$ cat src/rtl/instruction_fetch_controller.sv
// -----------------------------------------------------------------------------
// instruction_fetch_controller
//
// Keeps a program counter, reads one word per cycle from a combinational
// instruction ROM, and queues {pc, instruction} pairs in a small FIFO that the
// decode stage drains with a valid/ready handshake. A redirect reloads the PC
// and flushes the FIFO. Halt freezes fetching while decode keeps draining.
//
// Parameters
//   RESET_PC  PC loaded on reset (word aligned)
//   DEPTH     FIFO entries, 2 or 4
//
// Ports
//   Clock            rising-edge clock
//   ResetN           asynchronous active-low reset
//   ImemAddress      fetch address to the ROM (the PC)
//   ImemInstruction  ROM data for ImemAddress, same cycle
//   InstrValid       FIFO head holds an instruction
//   InstrReady       decode accepts the head this cycle
//   Instruction      head instruction word (0 when empty)
//   InstrPc          head instruction address (0 when empty)
//   RedirectValid    one-cycle redirect pulse
//   RedirectTarget   redirect destination
//   Halt             suspend fetching while high
//   BufCount         occupied FIFO entries, 0..DEPTH
// -----------------------------------------------------------------------------
module instruction_fetch_controller #(
    parameter logic [31:0] RESET_PC = 32'h0000_0000,
    parameter int          DEPTH    = 2
) (
    input  logic        Clock,
    input  logic        ResetN,
    output logic [31:0] ImemAddress,
    input  logic [31:0] ImemInstruction,
    output logic        InstrValid,
    input  logic        InstrReady,
    output logic [31:0] Instruction,
    output logic [31:0] InstrPc,
    input  logic        RedirectValid,
    input  logic [31:0] RedirectTarget,
    input  logic        Halt,
    output logic [2:0]  BufCount
);

    // DEPTH is a power of two, so the pointers wrap modulo DEPTH naturally.
    localparam int         PTR_W     = (DEPTH == 4) ? 2 : 1;
    localparam logic [2:0] DEPTH_CNT = 3'(DEPTH);

    generate
        if (!(DEPTH == 2 || DEPTH == 4)) begin : g_bad_depth
            $error("instruction_fetch_controller: DEPTH must be 2 or 4");
        end
    endgenerate

    logic [31:0]      pc_reg, pc_next;
    logic [PTR_W-1:0] head_reg, head_next;
    logic [PTR_W-1:0] tail_reg, tail_next;
    logic [2:0]       count_reg, count_next;

    // Entry storage needs no reset: it is only visible while count_reg > 0,
    // and every visible entry has been written by a push first.
    logic [31:0] instr_mem [DEPTH];
    logic [31:0] addr_mem  [DEPTH];

    logic pop;
    logic push;

    // A pop alongside a redirect still counts as delivered; the flush
    // below simply discards whatever remains.
    assign pop  = (count_reg != 3'd0) && InstrReady;
    // A pop frees a slot in the same cycle, so a full FIFO can still accept.
    assign push = !RedirectValid && !Halt && ((count_reg < DEPTH_CNT) || pop);

    always_comb begin
        pc_next    = pc_reg;
        head_next  = head_reg;
        tail_next  = tail_reg;
        count_next = count_reg;
        if (RedirectValid) begin
            pc_next    = {RedirectTarget[31:2], 2'b00};
            head_next  = '0;
            tail_next  = '0;
            count_next = 3'd0;
        end else begin
            if (push) begin
                pc_next   = pc_reg + 32'd4;
                tail_next = tail_reg + PTR_W'(1);
            end
            if (pop) begin
                head_next = head_reg + PTR_W'(1);
            end
            case ({push, pop})
                2'b10:   count_next = count_reg + 3'd1;
                2'b01:   count_next = count_reg - 3'd1;
                default: count_next = count_reg;
            endcase
        end
    end

    always_ff @(posedge Clock or negedge ResetN) begin
        if (!ResetN) begin
            pc_reg    <= RESET_PC;
            head_reg  <= '0;
            tail_reg  <= '0;
            count_reg <= 3'd0;
        end else begin
            pc_reg    <= pc_next;
            head_reg  <= head_next;
            tail_reg  <= tail_next;
            count_reg <= count_next;
        end
    end

    always_ff @(posedge Clock) begin
        if (push) begin
            instr_mem[tail_reg] <= ImemInstruction;
            addr_mem[tail_reg]  <= pc_reg;
        end
    end

    assign ImemAddress = pc_reg;
    assign BufCount    = count_reg;
    assign InstrValid  = (count_reg != 3'd0);
    assign Instruction = InstrValid ? instr_mem[head_reg] : 32'h0;
    assign InstrPc     = InstrValid ? addr_mem[head_reg]  : 32'h0;

endmodule

$ cat config.mk
export PLATFORM = asap7
export DESIGN_NAME = instruction_fetch_controller
export DESIGN_NICKNAME = d
export VERILOG_FILES = /design/src/rtl/instruction_fetch_controller.sv
export SDC_FILE = /design/constraint.sdc
export NUM_CORES = 1
export LEC_CHECK = 0
export BUFFER_PORTS_ARGS = -buffer_cell BUFx2_ASAP7_75t_R
export CAP_MARGIN = 10
export CORE_ASPECT_RATIO = 1.25
export CORE_UTILIZATION = 56
export CORNER = BC
export CTS_CLUSTER_SIZE = 8
export DETAILED_ROUTE_END_ITERATION = 6
export PLACE_DENSITY = 0.87
export SETUP_SLACK_MARGIN = 15.0
export SLEW_MARGIN = 20
export SYNTH_ARGS = -nofsm -noshare
export SYNTH_HDL_FRONTEND = slang
export SYNTH_SLANG_ARGS = --single-unit
$ cat constraint.sdc
# times in ps, capacitances in fF
create_clock -name Clock -period 250 [get_ports Clock]
set_clock_uncertainty 10 [all_clocks]
set_input_delay 37.5 -clock Clock [delete_from_list [all_inputs] [get_ports Clock]]
set_output_delay 37.5 -clock Clock [all_outputs]
set_load 0.5 [all_outputs]
Word-level counts from Yosys, hierarchy flattened
Memories as Yosys holds them, arrays and structs flattened.
Cells that the tools add are included.
{ "word_totals": {"elab_cells": 36, "reg_bits": 37, "output_inout_bits": 100, "mem_bits_rw": 128, "input_bits": 69, "memories": 2} }
{ "classes": {"n_mux": 12, "magnitude_cmp": 1, "n_eq_ne": 2, "n_addsub": 5, "n_reduce_logical": 10} }
{ "mem_list": {"columns": ["name", "words", "width", "read_ports", "rd_clocked_by_memory_dff", "write_ports", "line", "text"], "rows": [
  ["addr_mem", 2, 32, 1, 0, 1, "63", "logic [31:0] addr_mem [DEPTH];"],
  ["instr_mem", 2, 32, 1, 0, 1, "62", "logic [31:0] instr_mem [DEPTH];"]
]} }
{ "op_table": {"columns": ["op", "count"], "rows": [
  ["32-bit two-way mux", 4],
  ["32-bit by 3-bit adder with 32-bit output (second input constant)", 1],
  ["1-bit two-way mux", 6],
  ["3-bit case mux with 2 select lines", 1],
  ["3-bit nonzero test", 2],
  ["2-bit nonzero test", 2],
  ["3-bit by 1-bit adder with 3-bit output (second input constant)", 1],
  ["1-bit logical AND", 3],
  ["3-bit by 2-bit less-than comparator with 1-bit output (second input constant)", 1],
  ["3-bit two-way mux", 1],
  ["3-bit by 1-bit subtractor with 3-bit output (second input constant)", 1],
  ["1-bit adder (second input constant)", 2],
  ["2-bit by 1-bit == test with 1-bit output (second input constant)", 1],
  ["2-bit == test (second input constant)", 1],
  ["1-bit zero test", 2],
  ["1-bit logical OR", 1]
]} }

Logic depth before layout (Yosys ltp)
Gate-level depths: netlist (run 1).
{ "logic_depth": {"depth_word": 7, "depth_mapped": 8, "depth_no_buf": 5} }

Least setup slack after synthesis (run 1)
No wires, ideal clock.
{ "synth_path": {"kind": "register to register", "from": "register pc_reg[3] (netlist: ImemAddress[3])", "to": "register pc_reg[25] (netlist: ImemAddress[25])", "setup_ps": 5.2, "required_ps": 234.8, "t_arrival_ps": 212.0, "period_less_slack_ps": 227.2, "path_buffers": 2, "setup_slack_ps": 22.8, "path_stages_with_launch": 8, "cell_sequence": "DFFASRHQNx1 -> OR5x1 -> BUFx6f -> OR3x1 -> BUFx6f -> OR4x1 -> OR4x1 -> AO21x2"} }
{ "synth_between": {"elab_chain_cells": 3} }
{ "synth_rtl": {"columns": ["item", "line", "text"], "rows": [
  ["from (decl)", "55", "logic [31:0] pc_reg, pc_next;"],
  ["from (signal assigned)", "107", "pc_reg <= pc_next;"],
  ["32-bit by 3-bit adder with 32-bit output", "86", "pc_next = pc_reg + 32'd4;"],
  ["32-bit two-way mux", "85", "if (push) begin"],
  ["32-bit two-way mux", "79", "if (RedirectValid) begin"]
]} }
Every way passes these cells. The select of a mux whose other input is x is not followed.
A chain may end at the register's enable or synchronous reset.

Final worst setup path (run 1)
{ "layout_path": {"from": "register count_reg[2] (netlist: BufCount[2])", "to": "output Instruction[2]"} }
{ "layout_between": {"elab_chain_cells": 2} }
{ "layout_rtl": {"columns": ["item", "line", "text"], "rows": [
  ["from (decl)", "58", "logic [2:0] count_reg, count_next;"],
  ["from (signal assigned)", "110", "count_reg <= count_next;"],
  ["3-bit nonzero test", "123", "assign InstrValid = (count_reg != 3'd0);"],
  ["32-bit two-way mux", "124", "assign Instruction = InstrValid ? instr_mem[head_reg] : 32'h0;"],
  ["to (decl)", "37", "output logic [31:0] Instruction,"]
]} }
Every way passes these cells.

==> impl_results.md, run 1 <==
* Min-delay src: ImemInstruction[26]
* Gate count of the mapped netlist at 875
* Initial Utilization at 0.567
* Violated checks: setup timing
* Post-route ant nets at 0
* Sequential-to-total area share from yosys stat at 0.443
* Hold Slack at 1.70 ps
* Max VDD drop at 7.09 mV
* First-pass GRT wire length at 4290 um
* Grt M4 use at 0.0376
* # Max-Cap Violations at 0
* Max FO, Critical Path at 17
* Bufs on Longest Clock Path at 2
* CP Class: reg2out
* Top delay family on crit path: flip-flops
* CP max-delay cell: DFFASRHQNx1
* GPL Wtd Cong at around 0.55
* Site Rows at between 50 and 60
* GR Layer Usage M2 at 0.276
* Vias in the first global route at 8,811
* Power per cell area at 22,900 nW/um^2
* Share of layout cells above drive strength 1 at 0.441
* Post-route minimum period at ~260 ps
* Total GRT Usage at 0.127
* Final Core Density at 0.743
* Clk slew on worst S/H paths at about 14 ps
* Critical path's largest stage delay at 48 ps
* Hold WC Path Type: in2reg
* Area leader, netlist: DFFHQNx1
* Num CTS Buffers at 17
* Root buffer selected by CTS: BUFx4
* Clock sinks at ~160
* DRC violations left at 0
* Setup WS post-layout at -11.3 ps
* Die width at around 15 um
* R2R setup slack at approximately 16 ps
* Main synth FF type: DFFHQNx1
* Reg2Reg Depth at 5
* Ant. Diodes at 0
* Largest register FFs at between 60 and 70
* Ys Warns at 1
* Status: finished with violations
* WL final at slightly below 3000 um
* Wire per inst at between 2 and 2.5 um
* Crit-path cells: NAND2x1 -> OR2x6 -> BUFx12f -> OA211x2 -> BUFx3
* Die area at about 260 um^2
* PortBufs at about 160
* Critical Path AT at 214 ps
* Seq cells post-synth at ~160
* Final setup viols at between 60 and 70
* Synth top cells by count: 124 x DFFHQNx1, 109 x INVx1, 100 x AO21x1, 98 x NAND2x1, 73 x BUFx2
* CP endpoint kind: primary output
* Final hold viol count at 0
* Min-Delay Path Depth at 4
* Max Freq at ~3800 MHz
* Post-Syn Area per Cell at roughly 0.13 um^2
* Crit path required time at between 200 and 250 ps
* Final nets at between 1,000 and 1,500
* Worst-Margin Slew at around 110 ps
* Sink of the worst hold path: instr_mem[0][26]$_DFFE_PP_
* 1st-pass router iterations at 4
* Fill cells at roughly 840
* Biggest register: instr_mem
* M3 Use GR at 0.271
* GR Overflow Total at 0
* Post-synth cell types at 34
* CTS tree: done
* Worst-skew pair later-pin latency at roughly 64 ps
* Ys async rst share at 0.220
* Die Span Y at approximately 18 um
* Mapped cell area at between 100 and 150 um^2
* # H-tree levels at 4
* Drt via density at between 7 and 8
* R2R Path End: ImemAddress[25]$_DFFE_PN0P_
* Most common cell in the netlist: DFFHQNx1
* Io pins at roughly 170
* Worst Setup Start Kind: flop
* Synth top area share at 0.324
* Leak at 87.2 nW
* Final HPWL DP at 1600 um
* Reg2reg start: ImemAddress[6]$_DFFE_PN0P_
* Slew margin rel. at 0.664
* RSZ-0062 raised after global routing: yes
* Worst path bufs/invs at 2
* Final slew viol count at 0
* Busiest layer in global routing: M2
* Via count at ~9,700
* Final Cycle Share at 1.05
* Layout Area Growth over Synthesis at 31.2%
* Area contributors post-synth: DFFHQNx1 32%, DFFASRHQNx1 12%, AO21x1 7.8%
* Core footprint at just under 200 um^2
* Drt initial violations at roughly 330
* Largest net degree at the start of global routing at 39
per-stage QoR:
stage	area [um^2]	setup TNS, ps	worst slack (ps)	power [W]	instances
after floorplan	113	0	22.8	0.00212	912
after global placement	125	0	16.0	0.00228	1136
after detailed placement	125	0	14.7	0.00230	1136
after CTS	143	-169	-5.43	0.00329	1306
after global routing	146	-885	-17.7	0.00343	1337
final	146	-505	-11.3	0.00335	1337
cells by family (layout without fill, tap and decap cells):
group                     after synthesis  count (layout)  synth area share
other                                   2              39          0.000784
xor gates and xnor gates                1               1           0.00144
DFF                                   159             159             0.443
AOI/OAI and AO/OA                     265             265             0.247
and+or+nand+nor                       263             263             0.214
buffers and inverters                 185             494            0.0938
cell type report:
class | instances | area [um^2] | area share
Clock buffer | 22 | 4.56 | 0.0312
Clock inverter | 10 | 1.06 | 0.00727
Inverter | 109 | 4.78 | 0.0327
Multi-Input combinational cell | 529 | 52.0 | 0.355
Sequential cell | 159 | 49.4 | 0.338
Tap cell | 116 | 3.38 | 0.0231
Tie cell | 39 | 1.71 | 0.0117
Timing Repair Buffer | 353 | 29.5 | 0.201
worst reg2reg max path, delay by kind of cell (launching register included):
kind,cells,stage delay (ps)
AND/OR/NAND/NOR,4,154
AO/OA/AOI/OAI,1,17
flip-flops,1,47
layer usage:
metal / vias up / wire length (um) / part of all wire
M1: 3612 / - / -
M2: 5067 / 902 / 0.31
M3: 918 / 1510 / 0.52
M4: 124 / 400 / 0.14
M5: 0 / 102 / 0.035
M6: 0 / 0 / 0
M7: - / 0 / 0
layout by cell type (no fill, tap or decap), types with 3 or more instances in the layout:
master / netlist / final
OR5x1: 5 / 5
NAND2x1: 98 / 96
AND3x1: 38 / 38
OA21x2: 63 / 63
BUFx10: 0 / 17
AOI21x1: 4 / 4
DFFASRHQNx1: 35 / 35
BUFx12f: 0 / 4
NOR2x1: 39 / 39
BUFx2: 73 / 247
AO22x1: 3 / 3
AOI211x1: 3 / 3
INVx5: 0 / 3
AO21x1: 100 / 100
AND5x1: 4 / 4
OA211x2: 65 / 65
INVx3: 0 / 6
TIELOx1: 1 / 4
BUFx3: 1 / 90
BUFx8: 0 / 5
AO32x1: 14 / 14
INVx1: 109 / 108
OR4x1: 8 / 8
BUFx6f: 2 / 4
OR4x2: 4 / 4
DFFHQNx1: 124 / 124
OR3x1: 45 / 44
AO221x1: 9 / 9
AND2x2: 6 / 6
OR2x2: 4 / 3
AND4x1: 7 / 7
TIEHIx1: 1 / 35
where the power goes:
part	internal, W	leakage, nW	switching, W
combinational	0.000541	59.4	0.000428
sequential	0.00131	22.8	0.000141
clock	0.000536	4.98	0.000396
total	0.00239	87.2	0.000965
timing repair:
action	4_1_cts	5_1_grt
gates cloned	6	2
hold endpoints to repair	130	19
setup buffers	5	10
gates resized for setup	50	33
hold buffers	127	19
pin swaps	3	6
setup endpoints to repair	66	71
how the worst max path moves through the flow:
stage                                             end  cells after the start  slack, ps                        from
after floorplan           ImemAddress[25]$_DFFE_PN0P_                      7         23  ImemAddress[3]$_DFFE_PN0P_
after global placement    ImemAddress[25]$_DFFE_PN0P_                      5         16  ImemAddress[5]$_DFFE_PN0P_
after detailed placement  ImemAddress[25]$_DFFE_PN0P_                      5         15  ImemAddress[5]$_DFFE_PN0P_
after CTS                                 InstrPc[14]                      5         -5     BufCount[2]$_DFFE_PN0P_
after global routing                   Instruction[2]                      5        -18     BufCount[2]$_DFFE_PN0P_
final                                  Instruction[2]                      5        -11     BufCount[2]$_DFFE_PN0P_
No activity file was read; power rests on OpenSTA's default activity.
==> run 2, diff against run 1 <==
Settings changed: CORE_UTILIZATION 56 to 30, PLACE_DENSITY 0.87 to 0.55, SETUP_SLACK_MARGIN 15.0 to default.
==> run 2 against run 1 <==
  * The flow still finishes with violations (setup timing)
  * Maximum frequency rose by 1.8%
  * Hold slack barely moved
  * Register-to-register slack got worse by 7 ps
  * Cell count rose by 1.6%
  * Sequential power barely moved
  * Power rose by 9.9%
  * Sequential share of layout area fell by 0.75 points
  * Count of clock-buffer cells in the layout did not move
  * Worst setup slack improved by 4.6 ps
  * Clock power rose by 37%
  * First-iteration DRC count fell by 44%
  * Largest cell class unchanged
  * Highest routed layer unchanged
==> impl_results.md, run 2 (synthesized netlist as in run 1, its figures left out) <==
* # Max-Cap Violations at 0 (unchanged)
* Biggest register: instr_mem
* Worst Setup Start Kind: flop
* GR Layer Usage M2 at 0.180 (-0.0961)
* Reg power frac at 0.395 (-0.038)
* Max Freq at 3890 MHz (+1.8%)
* GPL Wtd Cong at 0.520 (-5.9%)
* Power per cell area at 24,600 nW/um^2 (+7.5%)
* Worst-Margin Slew at 115 ps (+7.37 ps)
* M3 Use GR at 0.158 (-0.114)
* Post-route minimum period at 257 ps (-4.60 ps)
* Hold Slack at 1.65 ps (-0.0482 ps)
* Status: finished with violations
* Hold WC Path Type: in2reg
* Root buffer selected by CTS: BUFx8
* Drt via density at 6.74 (-7.3%)
* WL final at 3000 um (+2.7%)
* Busiest layer in global routing: M2
* Comb pwr share at 0.258 (-0.031)
* GR Overflow Total at 0 (unchanged)
* Vias in the first global route at 8,495 (-3.6%)
* CP max-delay cell: DFFASRHQNx1
* Final nets at 1,256 (-1.6%)
* Final slew viol count at 0 (unchanged)
* Die Span Y at 23.6 um (+33%)
* Crit-path cells: NAND2x1 -> OR2x6 -> BUFx12f -> OA211x2 -> BUFx3
* Final hold viol count at 0 (unchanged)
* Beginning of the critical path: BufCount[2]$_DFFE_PN0P_
* Grt M4 use at 0.0281 (-0.00945)
* Clk slew on worst S/H paths at 12 ps (about the same)
* Internal power at 0.00265 W (+11%)
* Crit path required time at 203 ps (about the same)
* Switching Fraction at 0.281 (-0.00677)
* Wire per inst at 2.21 um (+1.2%)
* RSZ-0062 raised after global routing: yes
* Total GRT Usage at 0.0795 (-0.0473)
* Leak at 91.4 nW (+4.7%)
* Max VDD drop at 7.12 mV (+0.36%)
* PortBufs at 162 (unchanged)
* CTS tree: done
* Min-delay src: ImemInstruction[15]
* Slew margin rel. at 0.641 (-0.0230)
* Layout Area Growth over Synthesis at 34.1%
* Setup WS post-layout at -6.74 ps (+4.60 ps)
* Final setup viols at 35 (-44%)
* Clk pwr share at 0.347 (+0.069)
* Die area at 454 um^2 (+74%)
* Worst-skew pair later-pin latency at 62 ps (-2 ps)
* Initial Utilization at 0.304 (-0.263)
* DRC violations left at 0 (unchanged)
* Share of layout cells above drive strength 1 at 0.443 (+0.00271)
* 1st-pass router iterations at 4 (unchanged)
* Site Rows at 79 (+36%)
* Total placed cells including tap cells at 1,187 (+4.5%)
* Ant. Diodes at 0 (unchanged)
* Final Cycle Share at 1.03 (-0.0184)
* Bufs on Longest Clock Path at 2 (unchanged)
* First-pass GRT wire length at 4540 um (+5.8%)
* Clock sinks at 159 (unchanged)
* Post-route ant nets at 0 (unchanged)
* # H-tree levels at 4 (unchanged)
* Most frequent cells in the layout: 240 x BUFx2, 124 x DFFHQNx1, 109 x INVx1
* Violated checks: setup timing
* P_sw at 0.00104 W (+7.3%)
* Final HPWL DP at 1890 um (+18%)
* Core footprint at 367 um^2 (+86%)
* Drt initial violations at 186 (-44%)
* Die width at 19.3 um (+32%)
* Fin cells at 1,358 (+1.6%)
* CP Class: reg2out
* Num CTS Buffers at 17 (unchanged)
* Commonest non-fill, non-tap cell in the layout: BUFx2
* CP endpoint kind: primary output
* Max FO, Critical Path at 26 (+9)
* Critical path's largest stage delay at 44 ps (-4 ps)
* Via count at 9,148 (-5.9%)
* Critical Path AT at 209 ps (-5 ps)
* Largest net degree at the start of global routing at 38 (-2.6%)
* Largest register FFs at 64 (unchanged)
* Reg2reg start: ImemAddress[5]$_DFFE_PN0P_
* Io pins at 169 (unchanged)
[run 2: per-layer routing]
layer	vias to the layer above	routed length [um]
M7	-	0
M6	0	0
M3	454	1430
M4	86	277
M5	0	86
M2	5038	1200
M1	3570	-
[run 2: worst paths after layout]
kind                                                    end  slack, ps  depth (start not counted)
worst max-delay path                        Instruction[25]         -7                          5
worst min-delay path             instr_mem[1][15]$_DFFE_PP_          2                          4
worst max register to register  ImemAddress[27]$_DFFE_PN0P_          9                          5
worst min register to register    instr_mem[1][5]$_DFFE_PP_         35                          2
max in group asynchronous        ImemAddress[6]$_DFFE_PN0P_        165                          4
min in group asynchronous       ImemAddress[11]$_DFFE_PN0P_          5                          3
[run 2: critical path, delay by kind of cell (launching register included)]
kind / cells / cell delay, ps
AND/OR/NAND/NOR: 2 / 36
AO/OA/AOI/OAI: 1 / 32
buffers and inverters: 2 / 29
flip-flops: 1 / 44
[run 2: cell type report]
class	instances	area, um^2
inverters	109	4.77
fillers	1858	218
clock buffers	22	6.65
flip-flops and latches	159	49.4
well taps	158	4.61
tie cells	39	1.71
clock inverters	10	1.28
repair buffers	332	28.4
multi-input cells	529	52.9
[run 2: timing repair]
action                                  in CTS  in global routing
setup buffers                                6                  2
resized for setup                           50                 35
hold endpoints to repair                   130                  5
pin swaps                                   14                 18
endpoints found under the setup margin      63                 63
cloned                                       4                  4
hold buffers                               118                  5
[run 2: power by group through the flow]
| stage | combinational, W | clock, W | sequential [W] |
|---|---|---|---|
| 4_1_cts | 0.000927 | 0.00129 | 0.00145 |
| 6_report | 0.000950 | 0.00128 | 0.00145 |
| 5_1_grt | 0.00100 | 0.00132 | 0.00147 |
| 2_1_floorplan | 0.000658 | 0 | 0.00146 |
| 3_3_place_gp | 0.000838 | 0 | 0.00147 |
| 3_5_place_dp | 0.000839 | 0 | 0.00147 |
[run 2: per-stage QoR]
step                      power (W)  area, um^2   util  setup WS (ps)  setup TNS (ps)
after floorplan             0.00212         113      -           22.8               0
after global placement      0.00231         128  0.348           12.7               0
after detailed placement    0.00231         128  0.348           12.1               0
after CTS                   0.00367         147  0.400          -6.50            -260
after global routing        0.00380         150  0.408          -13.4            -516
final                       0.00368         150  0.408          -6.74           -99.0
==> run 3, diff against run 2 <==
--- a/config.mk
+++ b/config.mk
@@ -6,4 +6,5 @@
 export NUM_CORES = 1
 export LEC_CHECK = 0
+export ABC_AREA = 1
 export BUFFER_PORTS_ARGS = -buffer_cell BUFx2_ASAP7_75t_R
 export CAP_MARGIN = 10
==> constraint.sdc (replaced) <==
# times in ps, capacitances in fF
create_clock -name Clock -period 250 [get_ports Clock]
set_clock_uncertainty 10 [all_clocks]
set_input_delay 12.5 -clock Clock [delete_from_list [all_inputs] [get_ports Clock]]
set_output_delay 12.5 -clock Clock [all_outputs]
set_load 0.5 [all_outputs]
==> run 3 against run 2 <==
  * The flow now finishes without violations
  * Global-route usage is 0.76 points lower
  * Worst setup slack better by 14 ps
  * Power is 53% higher
  * Maximum frequency is 5.6% higher
  * Synthesized area is 6.0% higher
  * Register-to-register slack better by 5 ps
  * Count of clock-buffer cells in the layout is 6 higher
  * Critical endpoint is now InstrPc[24]
  * Highest routed layer unchanged
==> impl_results.md, run 3 <==
* Post-synth cell types at 30 (-12%)
* Main synth FF type: DFFHQNx1
* Post-Syn Area per Cell at 0.130 um^2 (+2.2%)
* Largest register FFs at 64 (unchanged)
* Biggest register: instr_mem
* XOR/XNOR Fraction of Synth Area at 0.0149 (+0.0135)
* Final setup viols at 0 (-100%)
* WL final at 2800 um (-6.7%)
* Drt via density at 5.90 (-12%)
* Ys Warns at 1 (unchanged)
* Commonest non-fill, non-tap cell in the layout: BUFx2
* Simple-gate portion of the synthesized area at 0.265 (+0.0505)
* CP Class: reg2out
* Site Rows at 81 (+2.5%)
* Reg2Reg Depth at 9 (+4)
* Total GRT Usage at 0.0719 (-0.00758)
* Setup WS post-layout at 6.94 ps (+13.7 ps)
* Fill cells at 2,013 (+8.3%)
* Most frequent cells in the layout: 460 x BUFx2, 283 x NOR2x1, 145 x AO21x1
* Max VDD drop at 8.54 mV (+20%)
* Bufs on Longest Clock Path at 2 (unchanged)
* Largest net degree at the start of global routing at 64 (+68%)
* Num CTS Buffers at 17 (unchanged)
* Max FO, Critical Path at 42 (+62%)
* Wire per inst at 1.79 um (-19%)
* Ant. Diodes at 0 (unchanged)
* # Max-Cap Violations at 0 (unchanged)
* R2R setup slack at 14 ps (+5 ps)
* Crit path required time at 228 ps (+25 ps)
* Die Span Y at 24.2 um (+2.7%)
* CP endpoint kind: primary output
* Via count at 9,208 (+0.66%)
* Die area at 478 um^2 (+5.4%)
* Reg2reg start: ImemAddress[2]$_DFFE_PN0P_
* Io pins at 169 (unchanged)
* Final hold viol count at 0 (unchanged)
* Hold Slack at 2.32 ps (+0.664 ps)
* Worst-skew pair later-pin latency at 61 ps (-2 ps)
* Min-Delay Path Depth at 6 (+2)
* GPL Wtd Cong at 0.531 (+2.0%)
* Hold WC Path Type: in2reg
* Ys async rst share at 0.220 (unchanged)
* CP max-delay cell: DFFASRHQNx1
* Min-delay src: ImemInstruction[26]
* Seq cells post-synth at 159 (unchanged)
* Initial Utilization at 0.306 (+0.00172)
* First-pass GRT wire length at 4370 um (-3.8%)
* Synth top area share at 0.306 (-0.0184)
* # H-tree levels at 4 (unchanged)
* Crit-path cells: INVx2 -> BUFx10 -> NOR2x1 -> OA21x2 -> BUFx2
* Max Freq at 4110 MHz (+5.6%)
* Sequential-to-total area share from yosys stat at 0.418 (-0.0251)
* Share of layout cells above drive strength 1 at 0.444 (about the same)
* Critical Path AT at 221 ps (+11 ps)
* Clk slew on worst S/H paths at 12 ps (about the same)
* Synthesized-area fraction occupied by adder cells at 0 (unchanged)
* Largest family of logic cells by synthesized area: simple AND/OR/NAND/NOR gates
* Core footprint at 387 um^2 (+5.4%)
* Post-synthesis compound-gate area fraction at 0.238 (-0.00898)
* PortBufs at 162 (unchanged)
* Layout Area Growth over Synthesis at 39.5%
* Root buffer selected by CTS: BUFx8
* Worst Setup Start Kind: flop
* Drt initial violations at 102 (-45%)
* Critical path's largest stage delay at 52 ps (+7 ps)
* Gate count of the mapped netlist at 908 (+3.8%)
* Final nets at 1,457 (+16%)
* Beginning of the critical path: head_reg$_DFFE_PN0P_
* Post-route ant nets at 0 (unchanged)
* Die width at 19.8 um (+2.7%)
* GR Overflow Total at 0 (unchanged)
* 1st-pass router iterations at 4 (unchanged)
* RSZ-0062 raised after global routing: yes
* Post-route minimum period at 243 ps (-13.7 ps)
* Worst-Margin Slew at 130 ps (+15.3 ps)
* Clock sinks at 159 (unchanged)
* Final Cycle Share at 0.972 (-0.0547)
* Pre-CTS WS at 27.5 ps (+15.4 ps)
* Status: completed
* Power per cell area at 34,100 nW/um^2 (+39%)
* Area contributors post-synth: DFFHQNx1 31%, NOR2x1 21%, DFFASRHQNx1 11%
* Final HPWL DP at 1850 um (-1.9%)
* Area leader, netlist: DFFHQNx1
* Vias in the first global route at 8,780 (+3.4%)
* Most common cell in the netlist: NOR2x1
* Final slew viol count at 0 (unchanged)
* DRC violations left at 0 (unchanged)
* Slew margin rel. at 0.593 (-0.0479)
* Mapped cell area at 118 um^2 (+6.0%)
* CTS tree: done
* Leak at 93.5 nW (+2.4%)
* Synth top cells by count: 284 x NOR2x1, 145 x AO21x1, 124 x DFFHQNx1, 65 x OA21x2, 43 x INVx1
[run 3: cell count changes after synthesis, sizes merged, moves of 31 or more]
cell   previous run  this run
OR3              46         0
NAND2            98        38
INV             109        48
AO21            102       145
OAI21             1        32
AND3             38         3
NOR2             39       290
OA211            65         0
[run 3: per-layer routing]
metal	routed length [um]	GRT usage	vias up	share of wire
M5	95	0.0228	0	0.034
M2	1160	0.161	4941	0.41
M4	189	0.0240	92	0.068
M3	1350	0.144	312	0.48
M6	0	0	0	0
M7	0	0	-	0
M1	-	-	3863	-
[run 3: cells by family (layout without fill, tap and decap cells)]
group / after synthesis / after routing
compound gates: 279 / 279
xor+xnor: 11 / 11
buf+inv: 110 / 565
flops: 159 / 159
other cells: 2 / 39
simple gates: 347 / 347
[run 3: worst max-delay path, delay by kind of cell (launching register included)]
| family | cells | cell delay, ps |
|---|---|---|
| AOI/OAI and AO/OA | 1 | 20 |
| and+or+nand+nor | 1 | 17 |
| buffers and inverters | 3 | 47 |
| DFF | 1 | 52 |
[run 3: power by group]
group	total (W)	switching [W]	internal, W
sequential	0.00200	0.000357	0.00165
combinational	0.00223	0.000948	0.00129
clock	0.00140	0.000436	0.000960
total	0.00563	0.00174	0.00389
[run 3: worst paths after layout]
kind                                                to
min in group asynchronous   ImemAddress[5]$_DFFE_PN0P_
hold / removal              instr_mem[1][26]$_DFFE_PP_
setup / recovery                           InstrPc[24]
setup reg to reg           ImemAddress[25]$_DFFE_PN0P_
max in group asynchronous  ImemAddress[31]$_DFFE_PN0P_
hold reg to reg              addr_mem[1][31]$_DFFE_PP_
[run 3: per-stage QoR]
stage / TNS, ps / total power [W] / util / instance area (um^2) / instances
global placement: 0 / 0.00404 / 0.347 / 134 / 1231
global route: -17.1 / 0.00584 / 0.426 / 165 / 1562
floorplan: 0 / 0.00354 / - / 120 / 945
finish: 0 / 0.00563 / 0.426 / 165 / 1562
detailed placement: 0 / 0.00405 / 0.347 / 134 / 1231
CTS: 0 / 0.00565 / 0.417 / 162 / 1519
[run 3: what timing repair did]
action | 4_1_cts | 5_1_grt
endpoints found under the setup margin | 34 | 38
gates resized for setup | 1 | 6
hold buffers | 256 | 41
pin swaps | 0 | 1
hold endpoints to repair | 133 | 23
setup buffers | 1 | 2
[run 3: final cells by class]
class,instances,area (um^2),share of cell area
inverter,48,2.22,0.0134
sequential,159,49.4,0.299
clock inverter,3,0.248,0.00150
clock buffer,28,8.30,0.0503
tap,162,4.72,0.0286
multi-input combinational,637,61.6,0.373
timing repair buffer,486,36.9,0.223
tie,39,1.71,0.0103
